--- src/rtl/fetch_unit.sv ---
// Instruction-fetch front end: pipelined imem requests, PC-tagged queue, redirect flush.
// Optional FETCH_BYPASS_EN: forward a response straight to decode when the queue is empty.
module fetch_unit #(
  parameter int              XLEN        = 32,
  parameter logic [XLEN-1:0] RESET_PC    = '0,
  parameter int              QUEUE_DEPTH = 4
) (
  input  logic            clk,
  input  logic            rst_n,
  output logic            imem_req,
  output logic [XLEN-1:0] imem_addr,
  input  logic            imem_rvalid,
  input  logic [31:0]     imem_rdata,
  input  logic            redirect_valid,
  input  logic [XLEN-1:0] redirect_pc,
  output logic            instr_valid,
  output logic [31:0]     instr_data,
  output logic [XLEN-1:0] instr_pc,
  input  logic            instr_ready
);

  localparam int AW = $clog2(QUEUE_DEPTH);
  localparam int CW = AW + 1;
  typedef logic [CW-1:0] cnt_t;

  logic [XLEN-1:0] fetch_pc_q, fetch_pc_d;
  logic [XLEN-1:0] resp_pc_q, resp_pc_d;
  logic [31:0]     data_q [QUEUE_DEPTH];
  logic [XLEN-1:0] pc_q   [QUEUE_DEPTH];
  logic [AW-1:0]   rd_ptr_q, rd_ptr_d;
  logic [AW-1:0]   wr_ptr_q, wr_ptr_d;
  cnt_t            count_q, count_d;
  cnt_t            outst_q, outst_d;
  cnt_t            drop_q, drop_d;
  logic [XLEN-1:0] redir_pc;
  logic [CW:0]     inflight;
  logic            issue;
  logic            resp_keep;
  logic            q_push;
  logic            q_pop;
  logic [1:0]      unused_redir_lsb;

  assign unused_redir_lsb = redirect_pc[1:0];
  assign redir_pc  = {redirect_pc[XLEN-1:2], 2'b00};
  // Queue slots are reserved at issue time, so a kept response always fits.
  assign inflight  = {1'b0, count_q} + {1'b0, outst_q};
  assign issue     = rst_n & ~redirect_valid
                   & (inflight < (CW+1)'(QUEUE_DEPTH));
  assign resp_keep = rst_n & imem_rvalid & ~redirect_valid
                   & (drop_q == '0);

  assign imem_req  = issue;
  assign imem_addr = fetch_pc_q;

`ifdef FETCH_BYPASS_EN
  logic byp;
  assign byp         = resp_keep & (count_q == '0);
  assign instr_valid = (count_q != '0) | byp;
  assign instr_data  = byp ? imem_rdata : data_q[rd_ptr_q];
  assign instr_pc    = byp ? resp_pc_q : pc_q[rd_ptr_q];
  assign q_push      = resp_keep & ~(byp & instr_ready);
  assign q_pop       = instr_valid & instr_ready & ~byp;
`else
  assign instr_valid = count_q != '0;
  assign instr_data  = data_q[rd_ptr_q];
  assign instr_pc    = pc_q[rd_ptr_q];
  assign q_push      = resp_keep;
  assign q_pop       = instr_valid & instr_ready;
`endif

  always_comb begin
    fetch_pc_d = fetch_pc_q;
    resp_pc_d  = resp_pc_q;
    rd_ptr_d   = rd_ptr_q;
    wr_ptr_d   = wr_ptr_q;
    count_d    = count_q;
    drop_d     = drop_q;
    outst_d    = outst_q + cnt_t'(issue) - cnt_t'(imem_rvalid);
    if (issue) begin
      fetch_pc_d = fetch_pc_q + XLEN'(4);
    end
    if (redirect_valid) begin
      fetch_pc_d = redir_pc;
      resp_pc_d  = redir_pc;
      drop_d     = outst_q - cnt_t'(imem_rvalid);
      count_d    = '0;
      rd_ptr_d   = '0;
      wr_ptr_d   = '0;
    end else begin
      if (imem_rvalid && drop_q != '0) begin
        drop_d = drop_q - cnt_t'(1);
      end
      if (resp_keep) begin
        resp_pc_d = resp_pc_q + XLEN'(4);
      end
      if (q_push) begin
        wr_ptr_d = wr_ptr_q + AW'(1);
      end
      if (q_pop) begin
        rd_ptr_d = rd_ptr_q + AW'(1);
      end
      count_d = count_q + cnt_t'(q_push) - cnt_t'(q_pop);
    end
  end

  always_ff @(posedge clk or negedge rst_n) begin
    if (!rst_n) begin
      fetch_pc_q <= RESET_PC;
      resp_pc_q  <= RESET_PC;
      rd_ptr_q   <= '0;
      wr_ptr_q   <= '0;
      count_q    <= '0;
      outst_q    <= '0;
      drop_q     <= '0;
    end else begin
      fetch_pc_q <= fetch_pc_d;
      resp_pc_q  <= resp_pc_d;
      rd_ptr_q   <= rd_ptr_d;
      wr_ptr_q   <= wr_ptr_d;
      count_q    <= count_d;
      outst_q    <= outst_d;
      drop_q     <= drop_d;
    end
  end

  always_ff @(posedge clk or negedge rst_n) begin
    if (!rst_n) begin
      for (int i = 0; i < QUEUE_DEPTH; i++) begin
        data_q[i] <= '0;
        pc_q[i]   <= RESET_PC;
      end
    end else if (q_push) begin
      data_q[wr_ptr_q] <= imem_rdata;
      pc_q[wr_ptr_q]   <= resp_pc_q;
    end
  end

endmodule

--- config.mk ---
export PLATFORM = asap7
export DESIGN_NAME = fetch_unit
export DESIGN_NICKNAME = d
export VERILOG_FILES = /design/src/rtl/fetch_unit.sv
export SDC_FILE = /design/constraint.sdc
export NUM_CORES = 1
export LEC_CHECK = 0
export BUFFER_PORTS_ARGS = -buffer_cell BUFx2_ASAP7_75t_R
export CAP_MARGIN = 0
export CORE_MARGIN = 1.5
export CORE_UTILIZATION = 55
export CORNER = TC
export CTS_CLUSTER_DIAMETER = 50
export CTS_CLUSTER_SIZE = 16
export DETAILED_ROUTE_END_ITERATION = 16
export GPL_TIMING_DRIVEN = 0
export PLACE_DENSITY = 0.79
export SETUP_SLACK_MARGIN = 20.0
export SYNTH_ARGS = -nofsm -noshare
export SYNTH_HDL_FRONTEND = slang
export SYNTH_SLANG_ARGS = --single-unit
export TNS_END_PERCENT = 20
--- constraint.sdc ---
# times in ps, capacitances in fF
create_clock -name clk -period 360 [get_ports clk]
set_clock_uncertainty 20 [all_clocks]
set_input_delay 72 -clock clk [delete_from_list [all_inputs] [get_ports clk]]
set_output_delay 72 -clock clk [all_outputs]
set_load 2 [all_outputs]
==> summary.txt, run 1 <==
Power
  – Max VDD drop: 5.82 mV
  – Leakage power: approximately 240 nW
  – Clock network power share: 0.170
  – Flop pwr share: 0.367
  – PD cells: 11000 mW/mm^2
  – Internal power: 2.09 mW
  – Sw Share: 0.366
  – Switch Pwr: 1.21 mW
  – Total chip power: 3.31 mW
  – Combinational share of power: 0.464

Worst setup path
  – CP required: 268 ps
  – Arrival time worst endpoint: ~340 ps
  – CP Capture Type: primary output
  – Critical path type: flip-flop to primary output
  – Crit Path Max Fanout: 10
  – Critical path startpoint category: flip-flop

Route
  – Via count: 19600
  – First-pass iteration count of the detailed router: 4
  – DRC viols: 0
  – Initial drt markers: 531
  – Wire per inst: between 2 and 2.5 um
  – Drt total wl: 6400 um
  – ANT nets after route: 0
  – Vias per inst: about 7.5

Timing
  – Slew headroom: 0.196
  – Fmax: around 2.3 GHz
  – Post-route clock period utilization: 1.19
  – Tmin final: 429 ps
  – Final Max Tran Viols: 0
  – Worst hold slack: -6.10 ps
  – Final setup viols: 81
  – Unrepaired setup endpoints after global routing: true
  – Fin. Hold Viols: 3
  – Slack of the critical path: -69.1 ps
  – Worst slew pin tran: roughly 260 ps

Min path
  – Worst min-delay path category: input pin to asynchronous set/reset pin

Final layout
  – Share of cells above drive strength 1: 0.319
  – Nets@finish: about 2500
  – Non-Filler Instances: 2605
  – Area grow syn2layout: 21.4%
  – Ant. Diodes: 0
  – Final instance area: 300 sq um

Place
  – # placed instances: 2425
  – DP Wirelength: 4440 um
  – Total placed instance area: 280 sq um
  – Port-buffer cells: 160
  – GP Congestion: slightly below 0.6

Yosys
  – Most common cell in the netlist: AO21x1
  – Syn Inst Count: 1782
  – Sequential area share after synthesis: 0.492
  – Post-synth cell types: 37
  – Leading cell types by count after synthesis: AO21x1 (337), DFFASRHQNx1 (321), INVx1 (209), NAND2x1 (193), NOR2x1 (148)
  – Asr flop ratio synth: 1.00
  – Number of synthesis warnings: 1
  – Yosys top cell area share: 0.492
  – Yosys reg bits: approximately 320
  – Synth top area cells: DFFASRHQNx1 (49%), AO21x1 (12%), NAND2x1 (6.8%)
  – Cell Area, Synth: 247 sq um
  – Synth area leader: DFFASRHQNx1
  – Syn_area_per_cell: 0.139 sq um
  – Ys flop type: DFFASRHQNx1

Clock tree
  – CTS Buf Count: 24
  – Clock tree root driver cell: BUFx4
  – CTS max path bufs: 3
  – H-Tree Depth: 1
  – Clock slew at reported path FFs: 20 ps
  – Clock sinks: around 320
  – CTS tree: done
  – Skew-Pair Late Insertion Delay: 103 ps

Global routing
  – Largest net degree at the start of global routing: approximately 100
  – First-pass GRT wire length: 9710 um
  – Number of global-route vias before repair: 17700
  – Remaining Overflow, GRT: 0
  – Gr usage total: 0.128

Floorplan
  – Rows: 78
  – Starting density of the core: 0.554
  – I/O Pins: between 150 and 200
  – Die Ht: approximately 24 um
  – Core ar.: about 450 sq um
  – DIE AREA: 586 sq um
  – Die X: between 20 and 25 um

Status
  – Outcome: finished, violations left
  – Failing checks: hold timing, setup timing

Flow run
  – Max Cap Viol: 0
[cells by family (layout without fill, tap and decap cells)]
kind of cell	count (synthesis)	in the layout	share of synthesized area
AOI/OAI and AO/OA	594	594	0.236
xor gates and xnor gates	12	12	0.00779
adders and majority gates	2	2	0.00165
buffers and inverters	335	679	0.0749
DFF	321	321	0.492
other	2	325	0.000354
and+or+nand+nor	516	516	0.187
[path summary, 6_finish.rpt]
| check | from | endpoint | slack (ps) | depth (start not counted) |
|---|---|---|---|---|
| worst min register to register | pc_q[91] | pc_q[91] | 41 | 1 |
| max in group asynchronous | rst_n | pc_q[78] | 144 | 5 |
| worst min-delay path | rst_n | data_q[114] | -6 | 3 |
| worst max-delay path | rd_ptr_q[0] | instr_data[26] | -69 | 6 |
| min in group clk | imem_rdata[24] | data_q[24] | 5 | 4 |
| worst max register to register | imem_addr[2] | imem_addr[29] | -36 | 7 |
[worst max-delay path, cell delays in order (launching register included)]
cell         delay, ps
DFFASRHQNx1         63
BUFx6f              27
BUFx6f              26
BUFx4f              29
OA211x2             34
AO21x1              26
BUFx2               24
[sequential cells by signal, summed over array words and instances (netlist names)]
signal and cells:
count_q 3, drop_q 3, rd_ptr_q 2, wr_ptr_q 2, outst_q 3, imem_addr 30, pc_q 120, data_q 128
resp_pc_q 30
[power by group through the flow]
stage                     Clock (mW)  Sequential, mW  Combinational (mW)
final                          0.561            1.21                1.53
after global routing           0.587            1.22                1.60
after global placement             0            1.25                1.38
after detailed placement           0            1.24                1.40
after floorplan                    0            1.23                1.00
after CTS                      0.558            1.21                1.52
[final cells by class]
| class | count | area (sq um) |
|---|---|---|
| fill | 2280 | 146 |
| clock buffer | 26 | 4.23 |
| buffer | 126 | 12.3 |
| sequential | 321 | 122 |
| timing repair buffer | 317 | 26.4 |
| inverter | 209 | 9.20 |
| clock inverter | 1 | 0.190 |
| tap | 156 | 4.55 |
| tie | 325 | 14.2 |
| multi-input combinational | 1124 | 107 |
[cells in the final DEF (no fill, tap or decap), types with 23 or more instances in the layout]
| cell type | n |
|---|---|
| OA21x2 | 120 |
| AO32x1 | 34 |
| BUFx6f | 23 |
| OR3x1 | 26 |
| BUFx8 | 24 |
| BUFx2 | 334 |
| INVx1 | 207 |
| NAND2x1 | 192 |
| OA211x2 | 67 |
| BUFx3 | 59 |
| DFFASRHQNx1 | 321 |
| AO21x1 | 337 |
| AND2x2 | 80 |
| NOR2x1 | 147 |
| TIEHIx1 | 321 |
[layer usage]
layer  up-vias  global-route usage  wire, um
M2       10600               0.299      1980
M4         177              0.0289      1000
M7           -                   0         0
M1        6898                   -         -
M3        1872               0.273      3240
M6           0                   0         0
M5           0              0.0229       175
[per-stage QoR]
| step | utilization | setup slack [ps] | setup TNS, ps |
|---|---|---|---|
| floorplan | - | -24.0 | -81.3 |
| global placement | 0.623 | -744 | -307003 |
| detailed placement | 0.627 | -179 | -30544 |
| CTS | 0.668 | -67.2 | -4391 |
| global route | 0.673 | -80.6 | -5132 |
| finish | 0.673 | -69.1 | -4231 |
[repair_timing]
item / in CTS / in global routing
hold endpoints to repair: 292 / 14
setup endpoints to repair: 323 / 325
pin swaps: 21 / 9
setup buffers: 16 / 17
hold buffers: 106 / 9
gates cloned: 5 / 0
Note: power is estimated with default switching activity, not from simulation.
==> inputs of run 2 (changes only) <==
Settings changed: CAP_MARGIN 0 to unset, SETUP_SLACK_MARGIN 20.0 to unset.
==> run 2 against run 1 <==
Compared with the run above: the run ends with setup timing unresolved; cell area decreased by 0.34%; maximum frequency up 0.40%; sequential share of layout area grew 0.14 points; combinational power about the same; register-to-register slack got worse by 13 ps; worst setup slack better by 1.7 ps; sequential cell count did not move; critical endpoint is now instr_pc[11]; largest power group unchanged; highest routed layer unchanged.
==> summary.txt, run 2 (synthesis gave the netlist of run 1 again) <==
Final layout
  – Final Util: 0.671 (-0.00229)
  – Area grow syn2layout: 21.0%
  – Ant. Diodes: 0 (unchanged)
  – Biggest regs: data_q: 128 flops, pc_q: 120 flops
  – Share of cells above drive strength 1: 0.317 (-0.00240)
  – Largest Register: data_q
  – Most common cell after layout, fill and taps aside: AO21x1
  – Max reg flops: 128 (unchanged)
  – Most frequent cells in the layout: AO21x1 (337), BUFx2 (334), DFFASRHQNx1 (321), TIEHIx1 (321), INVx1 (207)
  – Nets@finish: 2506 (-0.52%)
  – Fillers: 2189 (-4.0%)

Status
  – Failing checks: setup timing
  – Outcome: finished, violations left

Timing
  – Fmax: 2.34 GHz (+0.40%)
  – Tmin final: 427 ps (-1.72 ps)
  – Slew headroom: 0.183 (-0.0133)
  – Worst slew pin tran: 262 ps (+4.24 ps)
  – Slack of the critical path: -67.4 ps (+1.72 ps)
  – Final setup viols: 193 (+140%)
  – Final Max Tran Viols: 0 (unchanged)
  – Sum of negative setup slack: -4915 ps (-684 ps)
  – Fin. Hold Viols: 0 (-3)
  – Unrepaired setup endpoints after global routing: true
  – Post-route clock period utilization: 1.19 (-0.00477)
  – Worst hold slack: 3.47 ps (+9.57 ps)

Route
  – Drt total wl: 6390 um (-0.13%)
  – Initial drt markers: 433 (-18%)
  – Vias per inst: 7.62 (+1.5%)
  – First-pass iteration count of the detailed router: 4 (unchanged)
  – Via count: 19800 (+1.0%)
  – Wire per inst: 2.47 um (+0.38%)
  – ANT nets after route: 0 (unchanged)
  – DRC viols: 0 (unchanged)

Global routing
  – Gr usage total: 0.127 (-0.00110)
  – Number of global-route vias before repair: 17700 (-0.21%)
  – Largest net degree at the start of global routing: 97 (-6.7%)
  – Remaining Overflow, GRT: 0 (unchanged)
  – First-pass GRT wire length: 9670 um (-0.45%)

Place
  – Port-buffer cells: 160 (unchanged)
  – GP Congestion: 0.585 (-0.71%)
  – DP Wirelength: 4440 um (about the same)
  – Pre-CTS WS: -180 ps (-0.399 ps)

Worst setup path
  – CP Capture Type: primary output
  – Critical path type: flip-flop to primary output
  – Crit Path Max Fanout: 10 (unchanged)
  – Arrival time worst endpoint: 335 ps (-2 ps)
  – CP required: 268 ps (about the same)
  – Critical path startpoint category: flip-flop

Clock tree
  – Clock sinks: 321 (unchanged)
  – CTS tree: done
  – Clock slew at reported path FFs: 21 ps (about the same)
  – CTS max path bufs: 3 (unchanged)
  – Clock tree root driver cell: BUFx4
  – H-Tree Depth: 1 (unchanged)
  – Skew-Pair Late Insertion Delay: 105 ps (+2 ps)
  – CTS Buf Count: 24 (unchanged)

Min path
  – Worst min-delay path category: input pin to asynchronous set/reset pin

Floorplan
  – Starting density of the core: 0.554 (unchanged)
  – Rows: 78 (unchanged)
  – I/O Pins: 167 (unchanged)
  – Die X: 24.2 um (unchanged)
  – Die Ht: 24.2 um (unchanged)
  – DIE AREA: 586 sq um (unchanged)
  – Core ar.: 446 sq um (unchanged)

Flow run
  – Max Cap Viol: 0 (unchanged)

Power
  – PD cells: 11100 mW/mm^2 (+0.99%)
  – Max VDD drop: 5.77 mV (-0.79%)
  – Leakage power: 240 nW (-0.59%)
run 2: area by class of cell:
class	instances	area, sq um	area share
Tap cell	156	4.55	0.0152
Clock buffer	26	4.23	0.0141
Tie cell	325	14.2	0.0475
Timing Repair Buffer	304	24.4	0.0815
Sequential cell	321	122	0.407
Inverter	209	9.20	0.0308
Clock inverter	1	0.190	0.000634
Multi-Input combinational cell	1124	108	0.360
Buffer	126	13.1	0.0437
run 2: path summary, 6_finish.rpt:
path                            endpoint  slack, ps             from  cells past startpoint
setup / recovery            instr_pc[11]        -67      rd_ptr_q[0]                      6
hold / removal                data_q[24]          3            rst_n                      3
setup reg to reg           resp_pc_q[25]        -49     resp_pc_q[6]                      8
hold reg to reg                 pc_q[91]         41         pc_q[91]                      1
max in group asynchronous  imem_addr[16]        193            rst_n                      4
min in group clk           imem_addr[30]          4  redirect_pc[30]                      4
run 2: report_power, final:
part,total (mW),switching [mW],internal [mW]
combinational,1.56,0.770,0.786
sequential,1.22,0.115,1.10
clock,0.557,0.328,0.228
run 2: routing by layer:
metal  track usage  vias up  wire length [um]
M1               -     6873                 -
M2           0.292    10800              1980
M3           0.273     1913              3270
M4          0.0316      184               966
M5          0.0219        0               175
M6               0        0                 0
M7               0        -                 0
run 2: what timing repair did:
action                                 4_1_cts  5_1_grt
hold buffers                               111       12
setup endpoints to repair                  222      286
pin swaps                                   10       13
setup buffers                                6        9
gates resized for setup                    111       53
cloned                                       3        1
endpoints found under the hold margin      244      165
run 2: worst max-delay path: stages (launching register included):
cell and delay (ps):
DFFASRHQNx1 61, BUFx6f 27, BUFx6f 27, BUFx12f 26, OA211x2 32, AO21x1 28
BUFx3 23
run 2: metrics by stage:
step                      instance area (sq um)  power [mW]  std cells
after detailed placement                    279        2.64       2424
after CTS                                   296        3.28       2571
final                                       299        3.33       2592
after global placement                      278        2.63       2421
after floorplan                             261        2.23       2105
after global routing                        299        3.44       2592
==> inputs of run 3 (changes only) <==
Settings changed: SKIP_LAST_GASP set to 1.
==> run 3 against run 2 <==
Compared with the run above: core utilization is 0.26 points lower; maximum frequency is 0.42% lower; the run still ends with setup timing unresolved; critical path depth stayed put; sequential cell count stayed put; via count is 0.43% lower; largest power group unchanged; worst setup slack worse by 1.8 ps.
==> summary.txt, run 3 (synthesis gave the netlist of run 1 again) <==
Floorplan
  – Rows: 78 (unchanged)
  – Die X: 24.2 um (unchanged)
  – Die Ht: 24.2 um (unchanged)
  – DIE AREA: 586 sq um (unchanged)
  – I/O Pins: 167 (unchanged)
  – Core ar.: 446 sq um (unchanged)
  – Starting density of the core: 0.554 (unchanged)

Route
  – First-pass iteration count of the detailed router: 4 (unchanged)
  – ANT nets after route: 0 (unchanged)
  – Vias per inst: 7.59 (-0.43%)
  – Wire per inst: 2.46 um (-0.22%)
  – Drt total wl: 6380 um (-0.22%)
  – Via count: 19700 (-0.43%)
  – DRC viols: 0 (unchanged)
  – Initial drt markers: 485 (+12%)

Timing
  – Post-route clock period utilization: 1.19 (+0.00503)
  – Final Max Tran Viols: 0 (unchanged)
  – Fin. Hold Viols: 0 (unchanged)
  – Tmin final: 429 ps (+1.81 ps)
  – Worst hold slack: 3.76 ps (+0.291 ps)
  – Slew headroom: 0.181 (-0.00194)
  – Unrepaired setup endpoints after global routing: true
  – Worst slew pin tran: 262 ps (+0.622 ps)
  – Fmax: 2.33 GHz (-0.42%)
  – Slack of the critical path: -69.2 ps (-1.81 ps)
  – Final setup viols: 299 (+55%)

Worst setup path
  – Critical-path top delay cell: DFFASRHQNx1
  – Most frequent cell on the critical path: BUFx6f
  – Worst reg2reg endpoint: resp_pc_q[25]
  – CP peak stage delay: 61 ps (about the same)
  – Critical path startpoint category: flip-flop
  – Critical path type: flip-flop to primary output
  – Crit Path Max Fanout: 10 (unchanged)
  – CP Capture Type: primary output
  – Critical R2R Launch: resp_pc_q[6]
  – Reg2Reg Depth: 8 (unchanged)
  – CP required: 268 ps (about the same)
  – Flop2flop setup slack: -49 ps (about the same)
  – Arrival time worst endpoint: 337 ps (+2 ps)
  – Critical-path cell list: BUFx6f, BUFx6f, BUFx12f, OA211x2, AO21x1, BUFx3

Power
  – Switch Pwr: 1.21 mW (-0.27%)
  – Combinational share of power: 0.465 (-0.002)
  – Total chip power: 3.31 mW (-0.43%)
  – Clock network power share: 0.168 (about the same)
  – Flop pwr share: 0.367 (+0.002)
  – PD cells: 11100 mW/mm^2 (about the same)
  – Leakage power: 237 nW (-1.3%)
  – Sw Share: 0.365 (+0.000583)
  – Internal power: 2.10 mW (-0.52%)
  – Max VDD drop: 5.78 mV (+0.11%)

Status
  – Failing checks: setup timing
  – Outcome: finished, violations left

Min path
  – WHS Endpoint: imem_addr[30]
  – Worst hold start: redirect_pc[30]
  – Hold depth: 4
  – Worst min-delay path category: input pin to flip-flop

Global routing
  – Largest net degree at the start of global routing: 97 (unchanged)
  – Number of global-route vias before repair: 17700 (-0.0057%)
  – Remaining Overflow, GRT: 0 (unchanged)
  – First-pass GRT wire length: 9670 um (about the same)
  – Gr usage total: 0.127 (about the same)

Final layout
  – Area grow syn2layout: 20.5%
  – Ant. Diodes: 0 (unchanged)
  – Most common cell after layout, fill and taps aside: BUFx2
  – Biggest regs: data_q: 128 flops, pc_q: 120 flops
  – Share of cells above drive strength 1: 0.314 (-0.00287)
  – Final instance area: 298 sq um (-0.39%)
  – Most frequent cells in the layout: BUFx2 (357), AO21x1 (337), DFFASRHQNx1 (321), TIEHIx1 (321), INVx1 (208)
  – Largest Register: data_q
  – Nets@finish: 2506 (unchanged)
  – Max reg flops: 128 (unchanged)
  – Fillers: 2199 (+0.46%)

Clock tree
  – Clock sinks: 321 (unchanged)
  – CTS max path bufs: 3 (unchanged)
  – Clock slew at reported path FFs: 21 ps (about the same)
  – Clock tree root driver cell: BUFx4
  – CTS Buf Count: 24 (unchanged)
  – Skew-Pair Late Insertion Delay: 106 ps (about the same)
  – H-Tree Depth: 1 (unchanged)
  – CTS tree: done

Place
  – GP Congestion: 0.585 (unchanged)
  – Total placed instance area: 279 sq um (unchanged)
  – DP Wirelength: 4440 um (unchanged)
  – Port-buffer cells: 160 (unchanged)
  – Pre-CTS WS: -180 ps (unchanged)

Flow run
  – Max Cap Viol: 0 (unchanged)
-- run 3: cell count changes in the layout (fill, tap and decap cells not counted), moves of 3 or more --
cell     previous run  this run
NAND2x2             4         1
NAND2x1           189       192
BUFx6f             22        18
BUFx2             334       357
BUFx3              45        37
BUFx4f             16         5
-- run 3: metal layers --
layer	GRT usage	vias to the layer above	wire (um)
M7	0	-	0
M6	0	0	0
M5	0.0221	2	176
M4	0.0318	165	970
M3	0.273	1859	3270
M2	0.291	10800	1960
M1	-	6873	-
-- run 3: area by class of cell --
type,instances,area (sq um),area share
clock buffers,26,4.23,0.0142
tie cells,325,14.2,0.0477
inverters,209,9.17,0.0308
multi-input cells,1124,107,0.360
repair buffers,304,24.3,0.0817
well taps,156,4.55,0.0153
plain buffers,126,12.2,0.0410
flip-flops and latches,321,122,0.408
clock inverters,1,0.190,0.000636
-- run 3: worst max-delay path by stage --
stage            startpoint  cells after the start            end
2_1_floorplan  resp_pc_q[2]                      8  resp_pc_q[25]
3_3_place_gp          rst_n                      7     outst_q[2]
3_5_place_dp          rst_n                     10     count_q[2]
4_1_cts         rd_ptr_q[0]                      6   instr_pc[15]
5_1_grt         rd_ptr_q[0]                      7   instr_pc[24]
6_report        rd_ptr_q[0]                      6   instr_pc[11]
-- run 3: power groups by stage --
stage	Combinational, mW	Clock, mW	Sequential, mW
after floorplan	1.00	0	1.23
after global placement	1.38	0	1.25
after detailed placement	1.39	0	1.24
after CTS	1.50	0.556	1.22
after global routing	1.61	0.586	1.22
final	1.54	0.557	1.22
-- run 3: worst max-delay path, delay by kind of cell, from the launching register on --
family | cells | cell delay, ps
AO/OA/AOI/OAI | 2 | 61
buffers and inverters | 4 | 103
flip-flops | 1 | 61
-- run 3: per-stage QoR --
step | utilization | setup TNS (ps) | std cells
6_report | 0.668 | -7753 | 2592
5_1_grt | 0.668 | -10027 | 2592
4_1_cts | 0.662 | -4884 | 2571
3_5_place_dp | 0.626 | -30602 | 2424
3_3_place_gp | 0.623 | -313150 | 2421
2_1_floorplan | - | -80.6 | 2105
-- run 3: timing repair --
action / in CTS / in global routing
setup buffers: 6 / 8
hold buffers: 111 / 13
hold endpoints to repair: 244 / 166
gates cloned: 3 / 1
gates resized for setup: 87 / 29
pin swaps: 1 / 9
endpoints found under the setup margin: 222 / 298
